File: config.mk
export PLATFORM = asap7
export DESIGN_NAME = fetch_buffer
export DESIGN_NICKNAME = d
export VERILOG_FILES = /design/src/rtl/fetch_buffer.sv
export SDC_FILE = /design/constraint.sdc
export NUM_CORES = 1
export LEC_CHECK = 0
export BUFFER_PORTS_ARGS = -buffer_cell BUFx2_ASAP7_75t_R
export CAP_MARGIN = 25
export CELL_PAD_IN_SITES_DETAIL_PLACEMENT = 1
export CELL_PAD_IN_SITES_GLOBAL_PLACEMENT = 1
export CORE_MARGIN = 1
export CORE_UTILIZATION = 52
export CORNER = BC
export CTS_BUF_LIST = BUFx4_ASAP7_75t_R BUFx8_ASAP7_75t_R
export DETAILED_ROUTE_END_ITERATION = 7
export GPL_ROUTABILITY_DRIVEN = 0
export PLACE_DENSITY = 0.95
export SKIP_LAST_GASP = 1
export SLEW_MARGIN = 0
export SYNTH_ARGS = -nofsm -noshare
export SYNTH_HDL_FRONTEND = slang
export SYNTH_SLANG_ARGS = --single-unit
File: constraint.sdc
# times in ps, capacitances in fF
create_clock -name clk -period 580 [get_ports clk]
set_input_delay 87 -clock clk [delete_from_list [all_inputs] [get_ports clk]]
set_output_delay 87 -clock clk [all_outputs]
set_load 2 [all_outputs]
File: src/rtl/fetch_buffer.sv
// ----------------------------------------------------------------------------
// fetch_buffer
//
// Small instruction queue between the fetch and decode stages. Fetch sends
// instructions with a toggle handshake. Each transition on triggerIn offers a
// new {dataIn, pcIn} pair. The buffer answers with one transition on ackOut
// once it has taken the pair. Decode drains the head entry with a
// valid/ready handshake. A one-cycle flushIn pulse (taken branch) discards
// every stored entry.
//
// Parameters
//   DEPTH      number of entries, power of two in the range 2..16
//
// Ports
//   clk        rising-edge clock for all state
//   rstN       asynchronous active-low reset
//   triggerIn  request toggle from fetch (asynchronous to us, so synchronised)
//   dataIn     instruction word, stable until ackOut toggles
//   pcIn       address of dataIn, stable until ackOut toggles
//   ackOut     acknowledge toggle back to fetch
//   instrOut   head-entry instruction (0 when empty)
//   pcOut      head-entry PC (0 when empty)
//   condOut    ARM condition field of the head instruction
//   validOut   head entry is valid
//   readyIn    decode accepts the head entry
//   flushIn    synchronous discard of all entries
//   countOut   number of stored entries
//   fullOut    countOut == DEPTH
//   emptyOut   countOut == 0
// ----------------------------------------------------------------------------
module fetch_buffer #(
   parameter int DEPTH = 4
) (
   input  logic                     clk,
   input  logic                     rstN,
   input  logic                     triggerIn,
   input  logic [31:0]              dataIn,
   input  logic [31:0]              pcIn,
   output logic                     ackOut,
   output logic [31:0]              instrOut,
   output logic [31:0]              pcOut,
   output logic [3:0]               condOut,
   output logic                     validOut,
   input  logic                     readyIn,
   input  logic                     flushIn,
   output logic [$clog2(DEPTH):0]   countOut,
   output logic                     fullOut,
   output logic                     emptyOut
);

   localparam int AW = $clog2(DEPTH);
   localparam int CW = AW + 1;
   localparam logic [CW-1:0] FULL_COUNT = CW'(DEPTH);

   // Handshake synchroniser and acknowledge state
   logic          s1Q;
   logic          s2Q;
   logic          s3Q;
   logic          s3D;
   logic          ackQ;
   logic          ackD;

   // Queue bookkeeping
   logic [AW-1:0] wrPtrQ;
   logic [AW-1:0] wrPtrD;
   logic [AW-1:0] rdPtrQ;
   logic [AW-1:0] rdPtrD;
   logic [CW-1:0] countQ;
   logic [CW-1:0] countD;

   // Entry storage, instruction in the upper half and PC in the lower half
   logic [63:0]   mem [DEPTH];
   logic [63:0]   headEntry;

   logic          pending;
   logic          validInt;
   logic          pushEn;
   logic          popEn;

   // Next-state logic. A request is pending while the synchronised trigger
   // level differs from the last accepted level (s3). Flush wins over any
   // push or pop. It still acknowledges a pending request so that fetch is
   // not left waiting, but the data of that request is dropped.
   always_comb begin
      pending  = s2Q ^ s3Q;
      validInt = (countQ != '0);
      popEn    = validInt & readyIn & ~flushIn;
      // A pop on the same edge frees a slot, so a full buffer can still push.
      pushEn   = pending & ~flushIn & ((countQ != FULL_COUNT) | popEn);

      s3D    = s3Q;
      ackD   = ackQ;
      wrPtrD = wrPtrQ;
      rdPtrD = rdPtrQ;
      countD = countQ;

      if (flushIn) begin
         wrPtrD = '0;
         rdPtrD = '0;
         countD = '0;
         if (pending) begin
            s3D  = s2Q;
            ackD = ~ackQ;
         end
      end else begin
         if (pushEn) begin
            // The pointer width equals log2(DEPTH), so it wraps by overflow.
            wrPtrD = wrPtrQ + AW'(1);
            s3D    = s2Q;
            ackD   = ~ackQ;
         end
         if (popEn) begin
            rdPtrD = rdPtrQ + AW'(1);
         end
         case ({pushEn, popEn})
            2'b10:   countD = countQ + CW'(1);
            2'b01:   countD = countQ - CW'(1);
            default: countD = countQ;
         endcase
      end
   end

   // Control registers. triggerIn passes through two synchroniser flops
   // before it is compared with the accepted level. With space available,
   // this gives a fixed push latency of three edges.
   always_ff @(posedge clk or negedge rstN) begin
      if (!rstN) begin
         s1Q    <= 1'b0;
         s2Q    <= 1'b0;
         s3Q    <= 1'b0;
         ackQ   <= 1'b0;
         wrPtrQ <= '0;
         rdPtrQ <= '0;
         countQ <= '0;
      end else begin
         s1Q    <= triggerIn;
         s2Q    <= s1Q;
         s3Q    <= s3D;
         ackQ   <= ackD;
         wrPtrQ <= wrPtrD;
         rdPtrQ <= rdPtrD;
         countQ <= countD;
      end
   end

   // Storage is not reset. Only entries inside the count window are ever
   // shown on the outputs.
   always_ff @(posedge clk) begin
      if (pushEn) begin
         mem[wrPtrQ] <= {dataIn, pcIn};
      end
   end

   // The head entry is masked to zero while empty. This keeps stale
   // storage off the outputs after reset or flush.
   always_comb begin
      headEntry = mem[rdPtrQ];
      instrOut  = validInt ? headEntry[63:32] : 32'h0;
      pcOut     = validInt ? headEntry[31:0]  : 32'h0;
      condOut   = instrOut[31:28];
      validOut  = validInt;
      ackOut    = ackQ;
      countOut  = countQ;
      fullOut   = (countQ == FULL_COUNT);
      emptyOut  = (countQ == '0);
   end

endmodule

==> summary.md, run 1 <==
| Metric | Value |
|---|---|
| First drt pass iteration count | 4 |
| Final core utilization | 0.558 |
| Vias in the first global route | roughly 14000 |
| Setup WS pre-CTS | ~170 ps |
| Die W | 21.2 µm |
| CTS Root Cell | BUFx4 |
| Post_cts resized | 0 |
| First-pass GRT wire length | between 6 and 7 mm |
| Top cells by area, synth | DFFHQNx1, OA211x2, AND4x1 |
| FMAX | about 2400 MHz |
| Skew-Pair Late Insertion Delay | ~77 ps |
| Reg2reg start | s2Q |
| Clk sinks | between 200 and 300 |
| Hold Path Sink | s1Q |
| Most frequent cells after synthesis | INVx1, DFFHQNx1, AO21x1 |
| Crit-path max FO | 55 |
| Proportion of layout cells with a drive suffix above 1 | 0.329 |
| Worst r2r dst | mem[0][53] |
| CP endpoint kind | output pin |
| PD cells | 14000 nW/µm² |
| HP Start | triggerIn |
| WL/cell | around 2.5 µm |
| Via-per-instance ratio | 7.89 |
| DIE HEIGHT | between 20 and 25 µm |
| Post-synth top area share | 0.387 |
| Cts hold-fix bufs | 0 |
| Total GRT Usage | 0.114 |
| Slew at the pin with the worst max-slew slack | roughly 250 ps |
| Setup WS post-layout | between 150 and 200 ps |
| Overall Power | about 2.8 mW |
| VDD IR max | between 3 and 4 mV |
| ANT cells | 0 |
| Register area share after synthesis | 0.409 |
| Worst reg-to-reg setup slack | ~220 ps |
| Total grt overflow | 0 |
| Drt drc | 0 |
| Worst-path clk slew | about 13 ps |
| H-Tree Depth | 1 |
| Critical path, cell by cell | BUFx12, BUFx6f, NAND2x1, OA211x2, OA21x2, BUFx2 |
| Setup violators final | 0 |
| Lkg Pwr | around 120 nW |
| Worst hold path cell count | 1 |
| Fin crit period | between 400 and 500 ps |
| Postcts setup bufs | 0 |
| Core Rows | 70 |
| CP top delay family | buffers and inverters |
| Routed wire length | approximately 4.4 mm |
| Async SR Flop Fraction | 0.0412 |
| Worst setup SP type | flip-flop |
| Die area | between 400 and 500 µm² |
| Max transition margin | 0.207 |
| Initial Util | 0.532 |
| Synth warnings | 1 |
| Filler Cell Count | about 2600 |
| Synthesized flop and latch total | 267 |
| CTS tree | built |
| Maximum clock insertion buffer count | 3 |
| Required @ worst endpoint | 493 ps |
| Post-Synthesis Cell Area | 193 µm² |
| Final instance area | 202 µm² |
| Crit Path Class | flip-flop to output pin |
| Unrepaired setup endpoints after global routing | no |
| Fin crit share | 0.720 |
| Hold Violations, Final | 0 |
| Status | completed |
| Delay of the slowest critical-path stage | between 80 and 90 ps |
| Fin. max-slew vios | 0 |
| Nets | roughly 1700 |
| CTS buffer count | 31 |
| Critical path's slowest cell | DFFASRHQNx1 |
| IO Count | 144 |
| Max Cap Viol | 0 |
| DRT iter0 DRCs | between 200 and 250 |
| Buf/Inv on CP | 3 |
| Core ar. | ~360 µm² |
| Synth unique cells | 31 |
| Port Buffers | between 100 and 150 |
| Routed vias | between 10000 and 15000 |
| Placement Cell Area | 194 µm² |
| Synth Area per Inst | 0.123 µm² |
| Worst clock skew | around 7.2 ps |
| Cells after Synth | 1568 |
| Synth area leader | DFFHQNx1 |
| Hold Crit Class | input port to flip-flop |
| Area growth syn-to-layout | 4.88% |
| Largest net degree at the start of global routing | between 100 and 150 |
| Setup TNS | 0 ps |
| Primary FF master, synth | DFFHQNx1 |
| Crit path arrival time | ~330 ps |
| Antenna Nets Post-Route | 0 |
| DP Wirelength | around 2.4 mm |
| Reg2Reg Depth | 4 |
| Most common cell in the synthesized netlist | INVx1 |
## metal layers
layer / GRT usage / wire length, µm
M2: 0.255 / 1600
M3: 0.249 / 2230
M4: 0.0216 / 405
M5: 0.0245 / 142
M6: 0 / 0
M7: 0 / 0
## final cells by class
cell class	instances	area (µm²)	share of cell area
flip-flops and latches	267	78.8	0.390
tie cells	11	0.481	0.00238
repair buffers	159	12.4	0.0613
clock inverters	5	0.321	0.00159
inverters	264	11.6	0.0573
well taps	140	4.08	0.0202
clock buffers	47	7.57	0.0374
multi-input cells	881	86.9	0.430
## worst max path at each step
stage	cells after the start	startpoint	to	slack [ps]
final	6	rdPtrQ[0]	instrOut[2]	163
after global placement	5	flushIn	mem[2][61]	176
after detailed placement	5	flushIn	mem[2][56]	173
after floorplan	7	rdPtrQ[0]	instrOut[28]	318
after CTS	5	rdPtrQ[0]	instrOut[4]	151
after global routing	3	countOut[0]	instrOut[28]	153
## layout by cell type, fill, tap and decap left out, drive strengths merged
master     instances
AND3             131
TIEHI             11
NOR2               1
AO21             256
AOI21              5
DFFASRHQN         11
OR3                6
OA211            131
XNOR2              2
OA21              64
DFFHQN           256
NAND2            135
AOI22              1
BUF              206
NOR3               1
AND4             130
INV              269
OR4                5
OAI21              2
XOR2               2
NAND3              3
OR2                1
AND2               5
## worst register-to-register path, stage delays in order (launching register included)
cell	delay (ps)
DFFASRHQNx1	53
XOR2x1	28
OA211x2	78
NAND3x2	128
AO21x2	61
## flip-flops by register name (all words and copies together) (netlist names)
signal and flops:
countOut 3, rdPtrQ 2, s3Q 1, s2Q 1, s1Q 1, wrPtrQ 2, mem 256, ackOut 1
## stage by stage
step	std cells	hold WS, ps
floorplan	1578	30.8
global route	1774	3.37
detailed placement	1721	31.3
finish	1774	9.10
global placement	1721	31.4
CTS	1773	6.20
## report_power, final
| group | leakage, nW | internal, mW | switching, mW |
|---|---|---|---|
| clock network | 6.66 | 0.335 | 0.250 |
| registers | 41.7 | 1.18 | 0.150 |
| logic | 75.8 | 0.474 | 0.428 |
## cell families after synthesis
kind of cell    count (synthesis)  synth area share
simple gates                  418             0.203
buf+inv                       419             0.141
other cells                     1          0.000227
xor+xnor                        4           0.00341
flops                         267             0.409
compound gates                459             0.243
Note: power is estimated with default switching activity, not from simulation.
==> run 2, diff against run 1 <==
ABC_AREA = 1   (was not set)
CORE_UTILIZATION = 49   (was 52)
PLACE_DENSITY = 0.9   (was 0.95)
clock period = 390 ps   (was 580 ps; I/O delays follow)
==> summary.md, run 2 <==
| Metric | Value |
|---|---|
| CTS buffer count | 31 (unchanged) |
| Die W | 20.8 µm (-2.0%) |
| Vias in the first global route | 11600 (-15%) |
| Setup WS pre-CTS | 117 ps (-55.7 ps) |
| Setup WS post-layout | -47.3 ps (-210 ps) |
| Delay of the slowest critical-path stage | 56 ps (-34 ps) |
| FMAX | approximately 2300 MHz |
| Simple-Gate Fraction of Synth Area | 0.150 (-0.0537) |
| Final core utilization | 0.555 (-0.00319) |
| Async SR Flop Fraction | 0.0412 (unchanged) |
| CP most frequent cell | AO21x1 |
| Filler Cell Count | 2385 (-8.7%) |
| Routed vias | 11700 (-16%) |
| Worst setup SP type | flip-flop |
| Internal power | 3.52 mW (+77%) |
| Hold Crit Class | input port to flip-flop |
| Antenna Nets Post-Route | 0 (unchanged) |
| First drt pass iteration count | 3 (-1) |
| Most frequent cells in the layout | AO21x1, NAND2x1, OA21x2, DFFHQNx1, BUFx2 |
| Worst hold path cell count | 2 (+1) |
| Max Cap Viol | 0 (unchanged) |
| Buf/Inv on CP | 2 (-1) |
| Largest family of logic cells by synthesized area | compound AO/OA/AOI/OAI gates |
| Violated checks | slew limit, setup timing |
| Complex-gate fraction of the synthesized area | 0.331 (+0.0881) |
| Biggest register | mem |
| Core Rows | 69 (-1.4%) |
| First-pass GRT wire length | 5.70 mm (-17%) |
| IO Count | 144 (unchanged) |
| Proportion of layout cells with a drive suffix above 1 | 0.381 (+0.0521) |
| Routed wire length | 3.52 mm (-20%) |
| Reg2Reg Depth | 7 (+3) |
| Synth unique cells | 24 (-23%) |
| CTS tree | built |
| DIE HEIGHT | 20.8 µm (-2.0%) |
| Number of flip-flops in the largest register | 256 (unchanged) |
| Required @ worst endpoint | 332 ps (-161 ps) |
| Postcts setup bufs | 0 (unchanged) |
| WL/cell | 2.21 µm (-10%) |
| Switch Pwr | 1.68 mW (+100%) |
| Skew-Pair Late Insertion Delay | 74 ps (-2 ps) |
| Most common cell in the synthesized netlist | NAND2x1 |
| Comb pwr share | 0.419 (+0.099) |
| Crit path depth | 5 (-1) |
| Lkg Pwr | 117 nW (-5.8%) |
| Die area | 434 µm² (-3.9%) |
| Total grt overflow | 0 (unchanged) |
| Fin. max-slew vios | 61 (+61) |
| Cells after Synth | 1274 (-19%) |
| CP top delay family | compound AO/OA/AOI/OAI gates |
| Core ar. | 350 µm² (-3.4%) |
| Synth area leader | DFFHQNx1 |
| Worst-path clk slew | 12 ps (about the same) |
| Post-synth top area share | 0.429 (+0.0421) |
| Port Buffers | 143 (unchanged) |
| VDD IR max | 5.58 mV (+83%) |
| Critical path's slowest cell | AO21x1 |
| Xor/xnor share of the synthesized area | 0.00185 (-0.00156) |
| Crit-path max FO | 130 (+140%) |
| Placement Cell Area | 181 µm² (-6.5%) |
| Nets | 1503 (-11%) |
| CP endpoint kind | output pin |
| Top cells by area, synth | DFFHQNx1, OA21x2, NAND2x1 |
| Status | finished with violations |
| Final instance area | 194 µm² (-3.9%) |
| DP Wirelength | 2.13 mm (-13%) |
| Initial Util | 0.496 (-0.0353) |
| Register area share after synthesis | 0.453 (+0.0444) |
| Critical path, cell by cell | BUFx6f, AO21x1, AO21x1, AOI21x1, BUFx2 |
| CTS Root Cell | BUFx4 |
| Setup violators final | 41 (+41) |
| Crit path arrival time | 379 ps (+48 ps) |
| PD cells | 26800 nW/µm² (+92%) |
| Slew at the pin with the worst max-slew slack | 390 ps (+137 ps) |
| Adder-Cell Fraction of Synth Area | 0 (unchanged) |
| Sw frac | 0.323 (+0.0287) |
| ANT cells | 0 (unchanged) |
| Maximum clock insertion buffer count | 3 (unchanged) |
| Clk sinks | 267 (unchanged) |
| Total GRT Usage | 0.0972 (-0.0167) |
| Via-per-instance ratio | 7.36 (-6.7%) |
| H-Tree Depth | 1 (unchanged) |
| Clk pwr share | 0.167 (-0.040) |
| Drt drc | 0 (unchanged) |
| Placed insts | 1472 (-14%) |
| Post-Synthesis Cell Area | 174 µm² (-9.8%) |
| Synthesized flop and latch total | 267 (unchanged) |
| Synth Area per Inst | 0.136 µm² (+11%) |
| Synth warnings | 1 (unchanged) |
| Fin crit period | around 440 ps |
| Max transition margin | -0.220 (-0.427) |
| Fin crit share | 1.12 |
| Crit Path Class | flip-flop to output pin |
| Most frequent cells after synthesis | NAND2x1, AO21x1, DFFHQNx1, OA21x2, AOI21x1 |
| Largest net degree at the start of global routing | 131 (-1.5%) |
| Non-Filler Instances | 1593 (-10%) |
| Overall Power | 5.20 mW (+84%) |
| Seq pwr share | 0.415 (-0.058) |
| Hold Violations, Final | 0 (unchanged) |
| Primary FF master, synth | DFFHQNx1 |
| Unrepaired setup endpoints after global routing | no |
| Worst clock skew | 5.13 ps (-2.07 ps) |
| Area growth syn-to-layout | 11.7% |
| DRT iter0 DRCs | 257 (+13%) |
-- run 2: cell types whose count changed after synthesis, moves of 116 or more --
cell     before  now
INVx1       264   12
OA21x2       64  256
NAND2x1     133  264
OA211x2     131    0
AND4x1      130    0
AND3x1      131    2
AO21x1      140  262
AO21x2      116    0
-- run 2: logic make-up after synthesis --
kind of cell	count (synthesis)
AO/OA/AOI/OAI	591
AND/OR/NAND/NOR	289
flip-flops	267
buffers and inverters	124
XOR/XNOR	2
other	1
-- run 2: stage by stage --
stage,hold slack (ps),TNS [ps]
after floorplan,30.8,0
after global placement,31.2,0
after detailed placement,31.7,0
after CTS,0.0214,0
after global routing,0.479,0
final,5.86,-1138
-- run 2: routing by layer --
| layer | routed length, µm | global-route usage | up-vias |
|---|---|---|---|
| M1 | - | - | 4623 |
| M2 | 1460 | 0.234 | 6468 |
| M3 | 1690 | 0.197 | 518 |
| M4 | 260 | 0.0198 | 117 |
| M5 | 111 | 0.0225 | 0 |
| M6 | 0 | 0 | 0 |
| M7 | 0 | 0 | - |
-- run 2: power groups by stage --
| stage | Sequential, mW | Combinational (mW) | Clock, mW |
|---|---|---|---|
| 3_3_place_gp | 2.18 | 2.13 | 0 |
| 3_5_place_dp | 2.19 | 2.15 | 0 |
| 5_1_grt | 2.18 | 2.28 | 0.907 |
| 4_1_cts | 2.16 | 2.17 | 0.875 |
| 6_report | 2.16 | 2.18 | 0.866 |
| 2_1_floorplan | 2.16 | 1.78 | 0 |
-- run 2: area by class of cell --
class / instances / area, µm² / area share
tie: 11 / 0.481 / 0.00248
timing repair buffer: 227 / 17.9 / 0.0922
sequential: 267 / 78.8 / 0.406
clock buffer: 49 / 7.70 / 0.0397
multi-input combinational: 882 / 84.2 / 0.434
clock inverter: 5 / 0.292 / 0.00150
inverter: 14 / 0.685 / 0.00353
tap: 138 / 4.02 / 0.0207
-- run 2: path summary, 6_finish.rpt --
path,start,end,slack (ps)
min in group asynchronous,rstN,s1Q,9
hold / removal,pcIn[31],mem[0][31],6
hold reg to reg,s1Q,s2Q,32
setup reg to reg,countOut[0],mem[3][46],68
setup / recovery,rdPtrQ[0],instrOut[10],-47
max in group asynchronous,rstN,rdPtrQ[1],366
-- run 2: worst reg2reg max path: stages, from the launching register on --
cell and delay (ps):
DFFASRHQNx1 53, NAND2x2 27, NOR3x2 23, NOR3x2 28, NAND2x2 39, BUFx24 46, NAND2x1 77, OA21x2 19
-- run 2: repair_timing --
item / in CTS / in global routing
hold buffers: 38 / 29
hold endpoints to repair: 126 / 101
resized for setup: 0 / 0
==> run 3, diff against run 2 <==
CORE_ASPECT_RATIO = 0.5   (was not set)
CTS_CLUSTER_SIZE = 24   (was not set)
PLACE_DENSITY = 0.89   (was 0.9)
==> summary.md, run 3 (synthesis results as in run 2) <==
| Metric | Value |
|---|---|
| Final instance area | 189 µm² (-2.6%) |
| Vias in the first global route | 11600 (+0.069%) |
| Core Rows | 49 (-29%) |
| Routed M4 length | 216 µm (-17%) |
| Biggest register | mem |
| Hold Crit Class | input port to flip-flop |
| Placement Cell Area | 181 µm² (about the same) |
| Drt drc | 0 (unchanged) |
| Routed wire length | 3.58 mm (+1.5%) |
| Critical path, cell by cell | INVx3, BUFx6f, AO21x1, AO21x1, AOI21x1, BUFx2 |
| Initial Util | 0.494 (-0.00198) |
| Final core utilization | 0.538 (-0.0164) |
| Seq pwr share | 0.418 (+0.003) |
| Delay of the slowest critical-path stage | 51 ps (-5 ps) |
| DRT iter0 DRCs | 202 (-21%) |
| Reg2Reg Depth | 7 (unchanged) |
| Crit path arrival time | 289 ps (-89 ps) |
| PD cells | 27400 nW/µm² (+2.1%) |
| Fin crit share | 0.892 (-0.229) |
| Filler Cell Count | 2276 (-4.6%) |
| Area growth syn-to-layout | 8.83% |
| Hold Violations, Final | 0 (unchanged) |
| DIE HEIGHT | 15.3 µm (-26%) |
| Antenna Nets Post-Route | 0 (unchanged) |
| Internal power | 3.50 mW (-0.80%) |
| Total grt overflow | 0 (unchanged) |
| FMAX | 2880 MHz (+26%) |
| Max Cap Viol | 0 (unchanged) |
| Comb pwr share | 0.418 (about the same) |
| CTS tree | built |
| M4 Usage GRT | 0.0176 (-0.00218) |
| Largest net degree at the start of global routing | 131 (unchanged) |
| IO Count | 144 (unchanged) |
| M3 routed WL | 1.82 mm (+7.3%) |
| Worst r2r dst | mem[3][9] |
| Post_cts resized | 0 (unchanged) |
| Switch Pwr | 1.68 mW (+0.19%) |
| Wl on M2 | 1.37 mm (-5.8%) |
| Proportion of layout cells with a drive suffix above 1 | 0.353 (-0.0276) |
| Status | completed |
| Worst setup SP type | flip-flop |
| Die area | 439 µm² (+1.1%) |
| Setup violators final | 0 (-100%) |
| CTS Root Cell | BUFx8 |
| Worst-path clk slew | 12 ps (about the same) |
| Unrepaired setup endpoints after global routing | no |
| Crit Path Class | flip-flop to output pin |
| Reg2reg start | countOut[0] |
| Setup WS pre-CTS | 110 ps (-7.40 ps) |
| Non-Filler Instances | 1516 (-4.8%) |
| VDD IR max | 5.60 mV (+0.32%) |
| CP top delay family | buffers and inverters |
| Overall Power | 5.18 mW (-0.48%) |
| Die W | 28.6 µm (+37%) |
| Sw frac | 0.325 (+0.00217) |
| Setup WS post-layout | 42.2 ps (+89.5 ps) |
| Skew-Pair Late Insertion Delay | 64 ps (-11 ps) |
| Most Used Layer, Global Route | M2 |
| Max transition margin | 0.541 (+0.761) |
| CTS buffer count | 28 (-9.7%) |
| ANT cells | 0 (unchanged) |
| Worst reg-to-reg setup slack | 88 ps (+19 ps) |
| Nets | 1441 (-4.1%) |
| Crit path depth | 6 (+1) |
| Setup TNS | 0 ps (+1138 ps) |
| Critical path's slowest cell | DFFASRHQNx1 |
| Cts hold-fix bufs | 2 (-95%) |
| First drt pass iteration count | 3 (unchanged) |
| Hold WS | 4.87 ps (-0.991 ps) |
| Buf/Inv on CP | 3 (+1) |
| DP Wirelength | 2.26 mm (+6.1%) |
| Placed insts | 1463 (-0.61%) |
| Required @ worst endpoint | 332 ps (about the same) |
| Postcts setup bufs | 0 (unchanged) |
| Fin crit period | 348 ps (-89.5 ps) |
| Worst clock skew | 4.03 ps (-1.10 ps) |
| Clk pwr share | 0.165 (-0.002) |
| Port Buffers | 143 (unchanged) |
| Via-per-instance ratio | 7.69 (+4.4%) |
| Slew at the pin with the worst max-slew slack | 147 ps (-243 ps) |
| Clk sinks | 267 (unchanged) |
| CP most frequent cell | AO21x1 |
| Fin. max-slew vios | 0 (-100%) |
| Most frequent cells in the layout | AO21x1, NAND2x1, OA21x2, DFFHQNx1, BUFx2 |
| GR Layer Usage M3 | 0.210 (+0.0131) |
| Total GRT Usage | 0.0977 (+0.000541) |
| Critical path launch point | rdPtrQ[0] |
| H-Tree Depth | 1 (unchanged) |
| Routed vias | 11700 (-0.63%) |
| Lkg Pwr | 115 nW (-2.1%) |
| CP endpoint kind | output pin |
| Maximum clock insertion buffer count | 3 (unchanged) |
| Crit-path max FO | 55 (-58%) |
| WL/cell | 2.36 µm (+6.7%) |
| First-pass GRT wire length | 5.70 mm (about the same) |
| Global-route M2 utilization | 0.218 (-0.0155) |
| Core ar. | 351 µm² (+0.40%) |
| Number of flip-flops in the largest register | 256 (unchanged) |
| Worst setup path end | instrOut[5] |
## run 3: final cells by class
| class | instances | area (µm²) | area share |
|---|---|---|---|
| Multi-Input combinational cell | 882 | 84.2 | 0.445 |
| Timing Repair Buffer | 168 | 13.6 | 0.0718 |
| Clock inverter | 2 | 0.146 | 0.000771 |
| Inverter | 14 | 0.685 | 0.00362 |
| Tie cell | 11 | 0.481 | 0.00254 |
| Tap cell | 123 | 3.59 | 0.0190 |
| Clock buffer | 49 | 7.63 | 0.0403 |
| Sequential cell | 267 | 78.8 | 0.417 |
## run 3: worst register-to-register path, stage by stage (launching register included)
cell	delay, ps
DFFASRHQNx1	54
NAND2x2	28
NOR3x2	23
NOR3x2	27
NAND2x2	40
BUFx24	56
NAND2x1	48
OA21x2	18
## run 3: routing by layer
metal  up-vias  share of wire
M7           -              0
M6           0              0
M5           2          0.048
M4         170          0.060
M3         493           0.51
M2        6488           0.38
M1        4499              -
## run 3: how the worst min path moves through the flow
stage,depth (start not counted),from,to
after global placement,1,s1Q,s2Q
after detailed placement,1,s1Q,s2Q
after floorplan,1,s1Q,s2Q
after CTS,2,triggerIn,s1Q
after global routing,2,triggerIn,s1Q
final,2,triggerIn,s1Q
## run 3: power by group through the flow
stage | combinational [mW] | clock [mW] | sequential (mW)
after global placement | 2.14 | 0 | 2.18
after detailed placement | 2.16 | 0 | 2.20
final | 2.16 | 0.853 | 2.16
after global routing | 2.26 | 0.891 | 2.19
after floorplan | 1.78 | 0 | 2.16
after CTS | 2.18 | 0.859 | 2.16
